### src/rtl/ptr_seq_pkg.sv
// ----------------------------------------------------------------------------
// ptr_seq_pkg
//   Shared definitions for pointer_sequencer: opcode width and encodings,
//   FSM state encoding, the registered strobe bank layout and the helper that
//   maps an FSM state onto the strobe values the pointer pair sees in that
//   state's cycle.
//   Optional feature macro: PTR_SEQ_DP_INC_EN (makes opcode 7 = MEM_DP_INC).
// ----------------------------------------------------------------------------
package ptr_seq_pkg;

    localparam int OP_W = 3;

    localparam logic [OP_W-1:0] OP_NOP      = 3'd0;
    localparam logic [OP_W-1:0] OP_FETCH    = 3'd1;
    localparam logic [OP_W-1:0] OP_LOAD_DP  = 3'd2;
    localparam logic [OP_W-1:0] OP_JUMP     = 3'd3;
    localparam logic [OP_W-1:0] OP_SWAP     = 3'd4;
    localparam logic [OP_W-1:0] OP_MEM_DP   = 3'd5;
    localparam logic [OP_W-1:0] OP_STORE_DP = 3'd6;
    localparam logic [OP_W-1:0] OP_DP_INC   = 3'd7;

    // One state per distinct op cycle. JUMP has its own load states because
    // its high-byte cycle continues into a swap instead of finishing.
    typedef enum logic [3:0] {
        ST_IDLE = 4'd0,
        ST_NOP  = 4'd1,   // single idle-like op cycle
        ST_F    = 4'd2,   // FETCH
        ST_LL   = 4'd3,   // LOAD_DP low byte
        ST_LH   = 4'd4,   // LOAD_DP high byte (final)
        ST_JLL  = 4'd5,   // JUMP low byte
        ST_JLH  = 4'd6,   // JUMP high byte
        ST_SW   = 4'd7,   // role swap (SWAP, tail of JUMP)
        ST_M    = 4'd8,   // MEM_DP
        ST_RL   = 4'd9,   // STORE_DP low byte
        ST_RH   = 4'd10,  // STORE_DP high byte
        ST_S1   = 4'd11,  // MEM_DP_INC: DP on address bus, then swap
        ST_C    = 4'd12,  // MEM_DP_INC: increment (old DP is IP now), swap back
        ST_S2   = 4'd13,  // MEM_DP_INC: finish
        ST_ERR  = 4'd14   // illegal op
    } state_t;

    // Registered strobe bank; strobes toward the pair are kept active-low so
    // the outputs come straight from flops.
    typedef struct packed {
        logic n_we_l;
        logic n_we_h;
        logic n_oe_addr_ip;
        logic n_oe_addr_dp;
        logic n_oe_dl;
        logic n_oe_dh;
        logic cnt;
        logic byte_sel;
        logic done;
        logic err;
    } strobe_t;

    localparam strobe_t STROBE_IDLE = '{
        n_we_l:       1'b1,
        n_we_h:       1'b1,
        n_oe_addr_ip: 1'b1,
        n_oe_addr_dp: 1'b1,
        n_oe_dl:      1'b1,
        n_oe_dh:      1'b1,
        cnt:          1'b0,
        byte_sel:     1'b0,
        done:         1'b0,
        err:          1'b0
    };

    // Strobe values driven during the cycle spent in state s.
    function automatic strobe_t state_strobes(input state_t s);
        strobe_t o;
        o = STROBE_IDLE;
        case (s)
            ST_NOP: begin
                o.done = 1'b1;
            end
            ST_F: begin
                o.n_oe_addr_ip = 1'b0;
                o.cnt          = 1'b1;
                o.done         = 1'b1;
            end
            ST_LL, ST_JLL: begin
                o.n_we_l   = 1'b0;
                o.byte_sel = 1'b0;
            end
            ST_LH: begin
                o.n_we_h   = 1'b0;
                o.byte_sel = 1'b1;
                o.done     = 1'b1;
            end
            ST_JLH: begin
                o.n_we_h   = 1'b0;
                o.byte_sel = 1'b1;
            end
            ST_SW: begin
                o.done = 1'b1;
            end
            ST_M: begin
                o.n_oe_addr_dp = 1'b0;
                o.done         = 1'b1;
            end
            ST_RL: begin
                o.n_oe_dl  = 1'b0;
                o.byte_sel = 1'b0;
            end
            ST_RH: begin
                o.n_oe_dh  = 1'b0;
                o.byte_sel = 1'b1;
                o.done     = 1'b1;
            end
            ST_S1: begin
                o.n_oe_addr_dp = 1'b0;
            end
            ST_C: begin
                o.cnt = 1'b1;
            end
            ST_S2: begin
                o.done = 1'b1;
            end
            ST_ERR: begin
                o.err  = 1'b1;
                o.done = 1'b1;
            end
            default: begin
                o = STROBE_IDLE;
            end
        endcase
        return o;
    endfunction

endpackage

### src/rtl/pointer_sequencer.sv
// ----------------------------------------------------------------------------
// pointer_sequencer
//   Control FSM for one IP/DP pointer pair. Takes one op at a time over a
//   valid/ready handshake and drives the pair's active-low strobes, its
//   increment enable and the IP/DP role selector. The selector lives here, so
//   a swap is one cycle and moves no data.
//
//   Optional feature macro: PTR_SEQ_DP_INC_EN
//     defined   : op 7 = MEM_DP_INC (DP on address bus, DP+1, roles unchanged)
//     undefined : op 7 is illegal -> one cycle with err and done
//
// Ports
//   clk            in   rising-edge clock
//   rst            in   asynchronous active-high reset
//   req_valid      in   op request valid
//   req_op         in   opcode, taken when req_valid & req_ready
//   req_ready      out  high only while idle (combinational from state)
//   done           out  pulse in the final cycle of an op
//   byte_sel       out  byte the pair moves this cycle (0 low, 1 high)
//   err            out  pulse when an illegal op is taken
//   n_we_l/n_we_h  out  DP low/high byte write, active low
//   n_oe_addr_ip   out  IP onto address bus, active low
//   n_oe_addr_dp   out  DP onto address bus, active low
//   n_oe_dl/n_oe_dh out DP low/high byte onto data bus, active low
//   cnt            out  IP increment enable
//   selector       out  IP/DP role swap
// ----------------------------------------------------------------------------
module pointer_sequencer
    import ptr_seq_pkg::*;
(
    input  logic            clk,
    input  logic            rst,
    input  logic            req_valid,
    input  logic [OP_W-1:0] req_op,
    output logic            req_ready,
    output logic            done,
    output logic            byte_sel,
    output logic            err,
    output logic            n_we_l,
    output logic            n_we_h,
    output logic            n_oe_addr_ip,
    output logic            n_oe_addr_dp,
    output logic            n_oe_dl,
    output logic            n_oe_dh,
    output logic            cnt,
    output logic            selector
);

    state_t  state_r;
    state_t  state_nx_s;
    strobe_t strb_r;
    strobe_t strb_nx_s;
    logic    sel_r;

    // Next-state logic: IDLE dispatches on the opcode, multi-cycle ops walk
    // their chain, every final state (and any unexpected code) returns to IDLE.
    always_comb begin
        state_nx_s = ST_IDLE;
        case (state_r)
            ST_IDLE: begin
                if (req_valid) begin
                    case (req_op)
                        OP_NOP:      state_nx_s = ST_NOP;
                        OP_FETCH:    state_nx_s = ST_F;
                        OP_LOAD_DP:  state_nx_s = ST_LL;
                        OP_JUMP:     state_nx_s = ST_JLL;
                        OP_SWAP:     state_nx_s = ST_SW;
                        OP_MEM_DP:   state_nx_s = ST_M;
                        OP_STORE_DP: state_nx_s = ST_RL;
`ifdef PTR_SEQ_DP_INC_EN
                        OP_DP_INC:   state_nx_s = ST_S1;
`else
                        OP_DP_INC:   state_nx_s = ST_ERR;
`endif
                        default:     state_nx_s = ST_ERR;
                    endcase
                end else begin
                    state_nx_s = ST_IDLE;
                end
            end
            ST_LL:   state_nx_s = ST_LH;
            ST_JLL:  state_nx_s = ST_JLH;
            ST_JLH:  state_nx_s = ST_SW;
            ST_RL:   state_nx_s = ST_RH;
            ST_S1:   state_nx_s = ST_C;
            ST_C:    state_nx_s = ST_S2;
            default: state_nx_s = ST_IDLE;
        endcase
    end

    // Strobes are decoded from the state being entered so that the flops
    // present them for exactly the cycle spent in that state.
    always_comb begin
        strb_nx_s = state_strobes(state_nx_s);
    end

    // FSM state register.
    always_ff @(posedge clk or posedge rst) begin
        if (rst) begin
            state_r <= ST_IDLE;
        end else begin
            state_r <= state_nx_s;
        end
    end

    // Output strobe bank; reset releases every strobe.
    always_ff @(posedge clk or posedge rst) begin
        if (rst) begin
            strb_r <= STROBE_IDLE;
        end else begin
            strb_r <= strb_nx_s;
        end
    end

    // Role selector: flips on the edge that leaves a swap cycle. MEM_DP_INC
    // swaps twice so the increment hits the old DP while roles end unchanged.
    always_ff @(posedge clk or posedge rst) begin
        if (rst) begin
            sel_r <= 1'b0;
        end else if ((state_r == ST_SW) || (state_r == ST_S1) || (state_r == ST_C)) begin
            sel_r <= ~sel_r;
        end else begin
            sel_r <= sel_r;
        end
    end

    assign req_ready    = (state_r == ST_IDLE);
    assign done         = strb_r.done;
    assign byte_sel     = strb_r.byte_sel;
    assign err          = strb_r.err;
    assign n_we_l       = strb_r.n_we_l;
    assign n_we_h       = strb_r.n_we_h;
    assign n_oe_addr_ip = strb_r.n_oe_addr_ip;
    assign n_oe_addr_dp = strb_r.n_oe_addr_dp;
    assign n_oe_dl      = strb_r.n_oe_dl;
    assign n_oe_dh      = strb_r.n_oe_dh;
    assign cnt          = strb_r.cnt;
    assign selector     = sel_r;

endmodule

### config.mk
export PLATFORM = ihp-sg13g2
export DESIGN_NAME = pointer_sequencer
export DESIGN_NICKNAME = d
export VERILOG_FILES = /design/src/rtl/ptr_seq_pkg.sv /design/src/rtl/pointer_sequencer.sv
export SDC_FILE = /design/constraint.sdc
export NUM_CORES = 1
export LEC_CHECK = 0
export ABC_AREA = 1
export BUFFER_PORTS_ARGS = -buffer_cell sg13g2_buf_4
export CAP_MARGIN = 10
export CORE_AREA = 18 18 81 84
export DETAILED_ROUTE_END_ITERATION = 8
export DIE_AREA = 0 0 99 102
export HOLD_SLACK_MARGIN = 0.03
export PLACE_DENSITY = 0.69
export SLEW_MARGIN = 20
export SYNTH_ARGS = -nofsm -noshare
export SYNTH_HDL_FRONTEND = slang
export SYNTH_SLANG_ARGS = --single-unit
### constraint.sdc
create_clock -name clk -period 1.5 [get_ports clk]
set_input_delay 0.3 -clock clk [delete_from_list [all_inputs] [get_ports clk]]
set_output_delay 0.3 -clock clk [all_outputs]
set_load 0.02 [all_outputs]
======== Word level (Yosys, flattened, before mapping) ========
Memories as Yosys holds them, arrays and structs flattened.
Cells that the tools add are included.
cells by class
  bitwise logic cells ..................... 1
  reduce and logical (&&, ||, !) cells .... 9
  eq/ne operators ......................... 21
  multiplexer cells ....................... 12
operators with widths
  cell                  count
  $eq A4 B4 Y1 const B  10
  $eq A4 B3 Y1 const B  7
  $pmux W4 S7           1
  $eq A4 B2 Y1 const B  3
  $mux W1               10
  $reduce_or A2 Y1      4
  $reduce_or A8 Y1      1
  $eq A4 B1 Y1 const B  1
  $logic_not A4 Y1      1
  $mux W4               1
  $reduce_or A3 Y1      1
  $logic_or A1 B1 Y1    2
  $not A1 Y1            1
word-level totals
  logic and storage cells ................. 56
  bits in registers ....................... 15
  ROM bits ................................ 32
  output and inout bits ................... 12
  memories ................................ 1
  input bits .............................. 6
memory list
  name             depth  bits a word  read ports  clocked after memory_dff  wr ports  RTL line                 RTL
  (no name shown)  8      4            1           0                         0         pointer_sequencer.sv:62  case (req_op)

======== Longest topological paths before layout ========
Gate-level depths: netlist (run 1).
An unclocked memory read counts as a cell.
  word-level depth ........................ 6
  mapped depth ............................ 11
  depth with buffers taken out ............ 11

======== Worst setup path before layout (run 1) ========
Ideal clock, no wire load.
  kind .................................... input-to-reg
  from .................................... input req_op[1]
  to ...................................... register strb_r (netlist bit done)
  data required time ...................... 1.374 ns
  setup time .............................. 0.126 ns
  stages .................................. 8
  arrival ................................. 0.883 ns
  path slack .............................. 0.491 ns
  cell sequence ........................... nor2_1 -> nor2_1 -> nand2_1 -> nand3_1 -> nand3_1 -> nor2_1 -> nor2_1 -> nand3_1
RTL lines
  item                    RTL line                  RTL
  start: declaration      pointer_sequencer.sv:34   input logic [OP_W-1:0] req_op,
  end signal: assignment  pointer_sequencer.sv:111  strb_r <= strb_nx_s;
  end: declaration        pointer_sequencer.sv:51   strobe_t strb_r;

==> key figures, run 1 <==
Run status
  • Status: finished clean

Synthesis
  • Cells after Synth: approximately 110
  • Syn_area_per_cell: 13.7 um^2
  • Register area share after synthesis: 0.492
  • Synthesized area: between 1000 and 1500 um^2
  • Synth warn: 1
  • Seq cells post-synth: 15
  • Net Count, Synth: about 120
  • Number of distinct library cells after synthesis: 17

Clock network
  • Postcts setup bufs: 0
  • CTS sink cnt: 15
  • CTS H-tree depth: 2
  • CTS tree: built
  • TritonCTS Buffers: 5
  • Clk slew on worst S/H paths: around 50 ps
  • CTS max path bufs: 2
  • Clock latency on the worst-skew pair: 180 ps
  • CTS resizes: 0
  • Hold buffer count at CTS: 0
  • CTS Root Cell: buf_2

Cells and area
  • # diodes: 0
  • Nets: 140
  • Commonest non-fill, non-tap cell in the layout: nand2_1
  • Area growth, synth to finish: 20.4%
  • Multi-input logic area: roughly 640 um^2
  • Layout cell share with drive strength beyond 1: 0.271
  • Most frequent cells in the layout: nand2_1, inv_1, buf_4
  • Layout fillers: ~260
  • Register Area: between 700 and 800 um^2
  • Final core occ: 0.449
  • Finished Cell Area: around 1800 um^2

Die
  • Chip Height: just over 100 um
  • Core box area: between 4000 and 5000 um^2
  • Tapcells: 0
  • Die width: a little under 100 um
  • Initial core utilization: 0.373
  • IO Pins: 18
  • Row count: 17
  • Die area: about 10000 um^2

Worst setup path
  • R2R setup slack: between 300 and 400 ps
  • Startpoint type of the worst setup path: register
  • Crit Reg-Reg Endpoint: done$_DFF_PP0_
  • Setup crit end kind: register
  • Crit path required time: about 1600 ps
  • Crit Path Class: reg2reg
  • CP Data Arrival Time: about 1200 ps
  • Crit-path max FO: 5
  • Critical Path End: done$_DFF_PP0_
  • Reg2reg path depth: 9
  • Worst r2r src: state_r[3]$_DFF_PP0_
  • CP startpoint: state_r[3]$_DFF_PP0_

STA
  • Fmax: ~910 MHz
  • Layout Skew: just over 6 ps
  • Max Slew Vio Count: 0
  • Min Clock Period, post-route: 1100 ps
  • Max-fanout violation count: 0
  • Max transition margin: 0.911
  • Worst-Margin Slew: about 220 ps
  • Fin Setup TNS: 0 ps
  • Fin. Hold Viols: 0
  • Crit share post-route: 0.734
  • RSZ-0062 raised after global routing: no
  • Setup WS post-layout: around 400 ps
  • Final setup violation count: 0

Place
  • DP Wirelength: ~2000 um
  • PortBufs: 17
  • Area after DPL: 1750 um^2
  • Routability cong.: between 0.4 and 0.5
  • Pre-CTS setup slack: roughly 290 ps

Global route
  • GRT Metal3 Usage: 0.0598
  • GRT Overall Usage: 0.0409
  • Metal2 usage: 0.109
  • Global route total overflow: 0
  • GRT Max-Usage Layer: Metal2
  • Vias in the first global route: 745
  • Pin count of the biggest net entering global routing: 9
  • Antenna violations before repair: 0
  • Metal4 GRT Util: 0
  • First-pass GRT wire length: 4390 um

Drt
  • Final wirelength: 2480 um
  • Via density: a little over 5
  • DR vias: 674
  • First DRT Iteration DRCs: 60
  • Pre-antenna DRT Iters: 3
  • Antenna-violating nets left: 0
  • WL per Instance: between 15 and 20 um
  • Post-route DRC violation count: 0

Pwr
  • Pwr per Cell Area: a little under 800 nW/um^2
  • Total power: 0.00143 W
  • Maximum VDD drop: 0.00403 V
  • Static leakage: 146 nW

Worst hold path
  • HP Class: reg2reg

Job
  • MaxCap Viol Count: 0
-- where the power goes --
part,switching (W),internal [W],total (W)
clock,0.0000852,0.0000677,0.000153
combinational,0.000302,0.000215,0.000517
sequential,0.0000448,0.000712,0.000756
total,0.000432,0.000994,0.00143
-- kinds of logic (layout without fill, tap and decap cells) --
kind of cell	Yosys count	count (layout)	share of synthesized area
AND/OR/NAND/NOR	63	63	0.363
buffers and inverters	21	45	0.0777
flip-flops	15	15	0.492
AO/OA/AOI/OAI	8	8	0.0485
XOR/XNOR	2	2	0.0194
-- flip-flops by register name (all words and copies together) (netlist names) --
| signal | cells |
|---|---|
| n_oe_addr_dp | 1 |
| state_r | 4 |
| byte_sel | 1 |
| n_oe_dl | 1 |
| n_oe_addr_ip | 1 |
| selector | 1 |
| err | 1 |
| n_oe_dh | 1 |
| cnt | 1 |
| n_we_h | 1 |
| done | 1 |
| n_we_l | 1 |
-- area by class of cell --
cell class,instances,share of cell area
inverters,21,0.0645
clock inverters,1,0.00302
multi-input cells,73,0.358
clock buffers,5,0.0252
flip-flops and latches,15,0.408
repair buffers,18,0.141
-- synthesized netlist by cell type --
master | instances | area [um^2]
nand2_1 | 23 | 167
inv_1 | 20 | 109
dfrbpq_1 | 15 | 735
nor2_1 | 15 | 109
nand3_1 | 8 | 72.6
nor2_2 | 5 | 54.4
a21oi_1 | 4 | 36.3
o21ai_1 | 4 | 36.3
nand2_2 | 3 | 32.7
nand2b_2 | 2 | 29.0
nor2b_1 | 2 | 18.1
nor2b_2 | 2 | 25.4
xnor2_1 | 2 | 29.0
inv_2 | 1 | 7.26
nand2b_1 | 1 | 9.07
nor3_1 | 1 | 9.07
nor3_2 | 1 | 16.3
-- worst min-delay path by stage --
stage	slack (ps)	start	end	depth (start not counted)
after floorplan	320	selector$_DFFE_PP0P_	selector$_DFFE_PP0P_	1
after global placement	270	selector$_DFFE_PP0P_	selector$_DFFE_PP0P_	1
after detailed placement	280	selector$_DFFE_PP0P_	selector$_DFFE_PP0P_	1
after CTS	290	selector$_DFFE_PP0P_	selector$_DFFE_PP0P_	1
after global routing	310	selector$_DFFE_PP0P_	selector$_DFFE_PP0P_	1
final	290	selector$_DFFE_PP0P_	selector$_DFFE_PP0P_	1
-- layer usage --
metal,vias to the layer above,wire (um),share of wire
Metal5,-,0,0
Metal1,388,-,-
Metal3,2,966,0.39
Metal4,0,5,0.0020
Metal2,284,1510,0.61
-- critical path: stages (launching register included) --
cell and delay [ps]:
dfrbpq_1 230, nor2_2 100, nand2_2 70, nor2b_2 70
nand3_1 180, nand2_2 90, nand2_2 80, nor2_2 80
nor2_1 40, nand3_1 40
-- metrics by stage --
stage,hold slack (ps),instances
6_report,286,133
5_1_grt,306,133
4_1_cts,292,133
3_5_place_dp,279,127
3_3_place_gp,272,127
2_1_floorplan,320,109
No activity file was read; power rests on OpenSTA's default activity.
==> inputs of run 2 (changes only) <==
--- a/config.mk
+++ b/config.mk
@@ -12,7 +12,7 @@
 export DETAILED_ROUTE_END_ITERATION = 8
 export DIE_AREA = 0 0 99 102
 export HOLD_SLACK_MARGIN = 0.03
-export PLACE_DENSITY = 0.69
+export PLACE_DENSITY = 0.72
 export SLEW_MARGIN = 20
 export SYNTH_ARGS = -nofsm -noshare
 export SYNTH_HDL_FRONTEND = slang
==> constraint.sdc (replaced) <==
create_clock -name clk -period 1 [get_ports clk]
set_input_delay 0.2 -clock clk [delete_from_list [all_inputs] [get_ports clk]]
set_output_delay 0.2 -clock clk [all_outputs]
set_load 0.02 [all_outputs]
==> key figures, run 2 (synthesized netlist as in run 1, its figures left out) <==
Global route
  • GRT Overall Usage: 0.0444
  • First-pass GRT wire length: 4820 um
  • Vias in the first global route: approximately 810
  • Pin count of the biggest net entering global routing: 9
  • Global route total overflow: 0
  • Antenna violations before repair: 0

Die
  • Row count: 17
  • IO Pins: 18
  • Chip Height: around 100 um
  • Tapcells: 0
  • Initial core utilization: 0.373
  • Core box area: around 4000 um^2
  • Die width: a little under 100 um
  • Die area: 10100 um^2

STA
  • Max Slew Vio Count: 0
  • Fmax: 909 MHz
  • RSZ-0062 raised after global routing: yes
  • Setup WS post-layout: -100 ps
  • Final setup violation count: 6
  • Layout Skew: approximately 6.4 ps
  • Min Clock Period, post-route: 1100 ps
  • Crit share post-route: 1.10
  • Max-fanout violation count: 0
  • Max transition margin: 0.913
  • Worst-Margin Slew: 218 ps
  • Fin. Hold Viols: 0

Run status
  • Failing checks: setup timing
  • Status: finished, violations left

Pwr
  • Pwr per Cell Area: 1150 nW/um^2
  • Maximum VDD drop: roughly 0.015 V
  • Static leakage: ~130 nW

Drt
  • Antenna-violating nets left: 0
  • Pre-antenna DRT Iters: 4
  • First DRT Iteration DRCs: 75
  • Final wirelength: between 2000 and 3000 um
  • Post-route DRC violation count: 0
  • Via density: between 4 and 5
  • WL per Instance: roughly 18 um
  • DR vias: 820

Cells and area
  • Nets: 173
  • Most frequent cells in the layout: buf_1, inv_1, buf_4
  • Largest register FFs: 4
  • Finished Cell Area: ~2100 um^2
  • # diodes: 0
  • Area growth, synth to finish: 43.3%
  • Commonest non-fill, non-tap cell in the layout: buf_1
  • Reg with most FFs: state_r
  • Layout cell share with drive strength beyond 1: 0.367
  • Layout fillers: around 230

Worst hold path
  • HP Class: reg2reg

Worst setup path
  • CP Data Arrival Time: around 1100 ps
  • Crit path required time: 1040 ps
  • Startpoint type of the worst setup path: register
  • Crit Path Class: reg2reg
  • Crit-path max FO: 4
  • Setup crit end kind: register

Clock network
  • Clock latency on the worst-skew pair: approximately 170 ps
  • CTS sink cnt: 15
  • Clk slew on worst S/H paths: about 50 ps
  • Hold buffer count at CTS: 0
  • TritonCTS Buffers: 5
  • CTS max path bufs: 2
  • CTS H-tree depth: 2
  • CTS Root Cell: buf_2
  • CTS tree: built

Place
  • Routability cong.: between 0.4 and 0.5
  • Area after DPL: 1920 um^2
  • DP Wirelength: 2210 um
  • PortBufs: 17
  • Pre-CTS setup slack: -91.4 ps

Job
  • MaxCap Viol Count: 0
## run 2: cell types whose count changed in the layout (fill, tap and decap cells not counted), sizes merged
cell,change
buf,+33
## run 2: final timing paths
| path | from | endpoint | slack (ps) | cells after the start |
|---|---|---|---|---|
| worst max register to register | state_r[0]$_DFF_PP0_ | n_we_l$_DFF_PP1_ | -100 | 8 |
| worst max-delay path | state_r[0]$_DFF_PP0_ | n_we_l$_DFF_PP1_ | -100 | 8 |
| worst min register to register | selector$_DFFE_PP0P_ | selector$_DFFE_PP0P_ | 280 | 1 |
| min in group asynchronous | rst | cnt$_DFF_PP0_ | 400 | 2 |
| max in group asynchronous | rst | n_oe_dl$_DFF_PP1_ | 470 | 3 |
| worst min-delay path | selector$_DFFE_PP0P_ | selector$_DFFE_PP0P_ | 280 | 1 |
## run 2: metal layers
layer / vias to the layer above / wire (um) / track usage
Metal5: - / 0 / 0
Metal4: 0 / 81 / 0
Metal3: 20 / 1090 / 0.0591
Metal2: 344 / 1790 / 0.126
Metal1: 456 / - / -
## run 2: power by group
part	total, W	switching [W]	internal (W)
Clock	0.000228	0.000126	0.000102
Sequential	0.00115	0.0000687	0.00108
Combinational	0.00108	0.000574	0.000506
Total	0.00246	0.000769	0.00169
## run 2: layout make-up
class	count	area, um^2	share of cell area
timing repair buffer	51	532	0.248
clock buffer	5	45.4	0.0212
clock inverter	1	5.44	0.00254
inverter	21	120	0.0559
multi-input combinational	73	699	0.326
sequential	15	742	0.346
## run 2: worst max-delay path: stages (launching register included)
cell	delay, ps
dfrbpq_2	210
nand2_1	40
inv_1	50
nand2_1	70
nor2b_2	130
nand3_1	200
nor2_1	140
nand2b_1	80
o21ai_1	50
## run 2: metrics by stage
| step | setup TNS [ps] | hold slack [ps] | utilization | total power [W] | cells |
|---|---|---|---|---|---|
| 2_1_floorplan | 0 | 320 | - | 0.00163 | 109 |
| 3_3_place_gp | -67.1 | 276 | 0.478 | 0.00199 | 147 |
| 3_5_place_dp | -203 | 273 | 0.478 | 0.00202 | 147 |
| 4_1_cts | -205 | 287 | 0.519 | 0.00238 | 162 |
| 5_1_grt | -1200 | 300 | 0.534 | 0.00262 | 166 |
| 6_report | -358 | 282 | 0.534 | 0.00246 | 166 |
## run 2: timing repair
item                       CTS  global route
setup buffers               10             8
gates cloned                 0             0
gates resized for setup     14            10
pin swaps                   13            11
hold endpoints to repair     0             0
setup endpoints to repair    6            10
==> inputs of run 3 (changes only) <==
--- a/config.mk
+++ b/config.mk
@@ -13,6 +13,7 @@
 export DIE_AREA = 0 0 99 102
 export HOLD_SLACK_MARGIN = 0.03
 export PLACE_DENSITY = 0.72
+export SETUP_SLACK_MARGIN = 0.1
 export SLEW_MARGIN = 20
 export SYNTH_ARGS = -nofsm -noshare
 export SYNTH_HDL_FRONTEND = slang
==> key figures, run 3 (synthesized netlist as in run 1, its figures left out) <==
Cells and area
  • Final core occ: 0.557
  • Register Area: 742 um^2
  • Area growth, synth to finish: 49.4%
  • Reg with most FFs: state_r
  • Nets: 181
  • Multi-input logic area: between 700 and 800 um^2
  • Layout cell share with drive strength beyond 1: 0.381
  • Commonest non-fill, non-tap cell in the layout: buf_1
  • Most frequent cells in the layout: buf_1, buf_4, inv_1
  • # diodes: 0
  • Layout fillers: about 230
  • Largest register FFs: 4
  • Layout Cells excl Fill: between 150 and 200

Drt
  • Via density: 4.98
  • Final wirelength: ~3300 um
  • Post-route DRC violation count: 0
  • WL per Instance: 18.5 um
  • First DRT Iteration DRCs: 88
  • Antenna-violating nets left: 0
  • Pre-antenna DRT Iters: 4
  • DR vias: 876

Die
  • Row count: 17
  • Die width: slightly below 100 um
  • Tapcells: 0
  • Chip Height: around 100 um
  • Initial core utilization: 0.373
  • Die area: just over 10000 um^2
  • Core box area: between 4000 and 5000 um^2
  • IO Pins: 18

Place
  • Pre-CTS setup slack: -76.5 ps
  • DP Wirelength: 2230 um
  • Placed insts: approximately 150
  • PortBufs: 17
  • Routability cong.: 0.490

Clock network
  • CTS tree: built
  • TritonCTS Buffers: 5
  • Hold buffer count at CTS: 0
  • CTS max path bufs: 2
  • CTS sink cnt: 15
  • CTS H-tree depth: 2
  • Clk slew on worst S/H paths: about 50 ps
  • CTS Root Cell: buf_2
  • Clock latency on the worst-skew pair: between 150 and 200 ps

STA
  • Worst-Margin Slew: roughly 170 ps
  • Max transition margin: 0.934
  • Fmax: approximately 910 MHz
  • Fin. Hold Viols: 0
  • Max Slew Vio Count: 0
  • Min Clock Period, post-route: roughly 1100 ps
  • Final setup violation count: 7
  • Max-fanout violation count: 0
  • Layout Skew: 12.4 ps
  • RSZ-0062 raised after global routing: yes
  • Crit share post-route: 1.10
  • Setup WS post-layout: -101 ps

Worst setup path
  • CP Data Arrival Time: approximately 1200 ps
  • Startpoint type of the worst setup path: register
  • R2R setup slack: -100 ps
  • Setup crit end kind: register
  • Crit-path max FO: 4
  • Crit path required time: about 1100 ps
  • Crit Path Class: reg2reg

Run status
  • Status: finished, violations left
  • Failing checks: setup timing

Pwr
  • Maximum VDD drop: between 0.005 and 0.006 V
  • Pwr per Cell Area: 1130 nW/um^2
  • Static leakage: approximately 120 nW
  • Total power: around 0.0025 W

Global route
  • Pin count of the biggest net entering global routing: 9
  • Global route total overflow: 0
  • GRT Overall Usage: 0.0447
  • Antenna violations before repair: 0
  • Vias in the first global route: roughly 840
  • First-pass GRT wire length: 5030 um

Worst hold path
  • HP Class: reg2reg

Job
  • MaxCap Viol Count: 0
[run 3: worst max-delay path: stages, from the launching register on]
cell and delay, ps:
dfrbpq_2 210, nand2_1 50, inv_2 50, nand2_2 50
nor2b_2 130, nand3_1 170, buf_1 120, nand2_2 40
nor2_1 30, nor2_1 60, nand3_1 70
[run 3: area by class of cell]
type | count | area share
sequential | 15 | 0.332
timing repair buffer | 59 | 0.263
clock inverter | 1 | 0.00244
inverter | 21 | 0.0569
multi-input combinational | 73 | 0.318
clock buffer | 7 | 0.0268
[run 3: path summary, 6_finish.rpt]
path                                      start              endpoint  cells after the start
max in group asynchronous                   rst      n_we_l$_DFF_PP1_                      3
min in group asynchronous                   rst     n_oe_dl$_DFF_PP1_                      2
setup reg to reg           state_r[1]$_DFF_PP0_        done$_DFF_PP0_                     10
hold / removal             selector$_DFFE_PP0P_  selector$_DFFE_PP0P_                      1
hold reg to reg            selector$_DFFE_PP0P_  selector$_DFFE_PP0P_                      1
setup / recovery           state_r[1]$_DFF_PP0_        done$_DFF_PP0_                     10
[run 3: power by group]
part / total [W] / internal [W] / switching [W]
registers: 0.00115 / 0.00108 / 0.0000684
logic: 0.00112 / 0.000527 / 0.000595
clock network: 0.000266 / 0.000124 / 0.000142
total: 0.00253 / 0.00173 / 0.000806
[run 3: routing by layer]
| metal | GRT usage | wire (um) | vias up |
|---|---|---|---|
| Metal1 | - | - | 474 |
| Metal2 | 0.126 | 1950 | 371 |
| Metal3 | 0.0598 | 1120 | 29 |
| Metal4 | 0 | 181 | 2 |
| Metal5 | 0 | 0 | - |
[run 3: repair_timing]
item | 4_1_cts | 5_1_grt
resized for setup | 10 | 13
pin swaps | 6 | 14
setup buffers | 7 | 12
endpoints found under the setup margin | 8 | 12
[run 3: per-stage QoR]
step | setup TNS (ps) | hold slack [ps] | instance area, um^2
finish | -343 | 295 | 2230
global route | -982 | 309 | 2230
CTS | -44.9 | 301 | 2100
detailed placement | -245 | 285 | 1940
global placement | -102 | 272 | 1940
floorplan | 0 | 316 | 1510
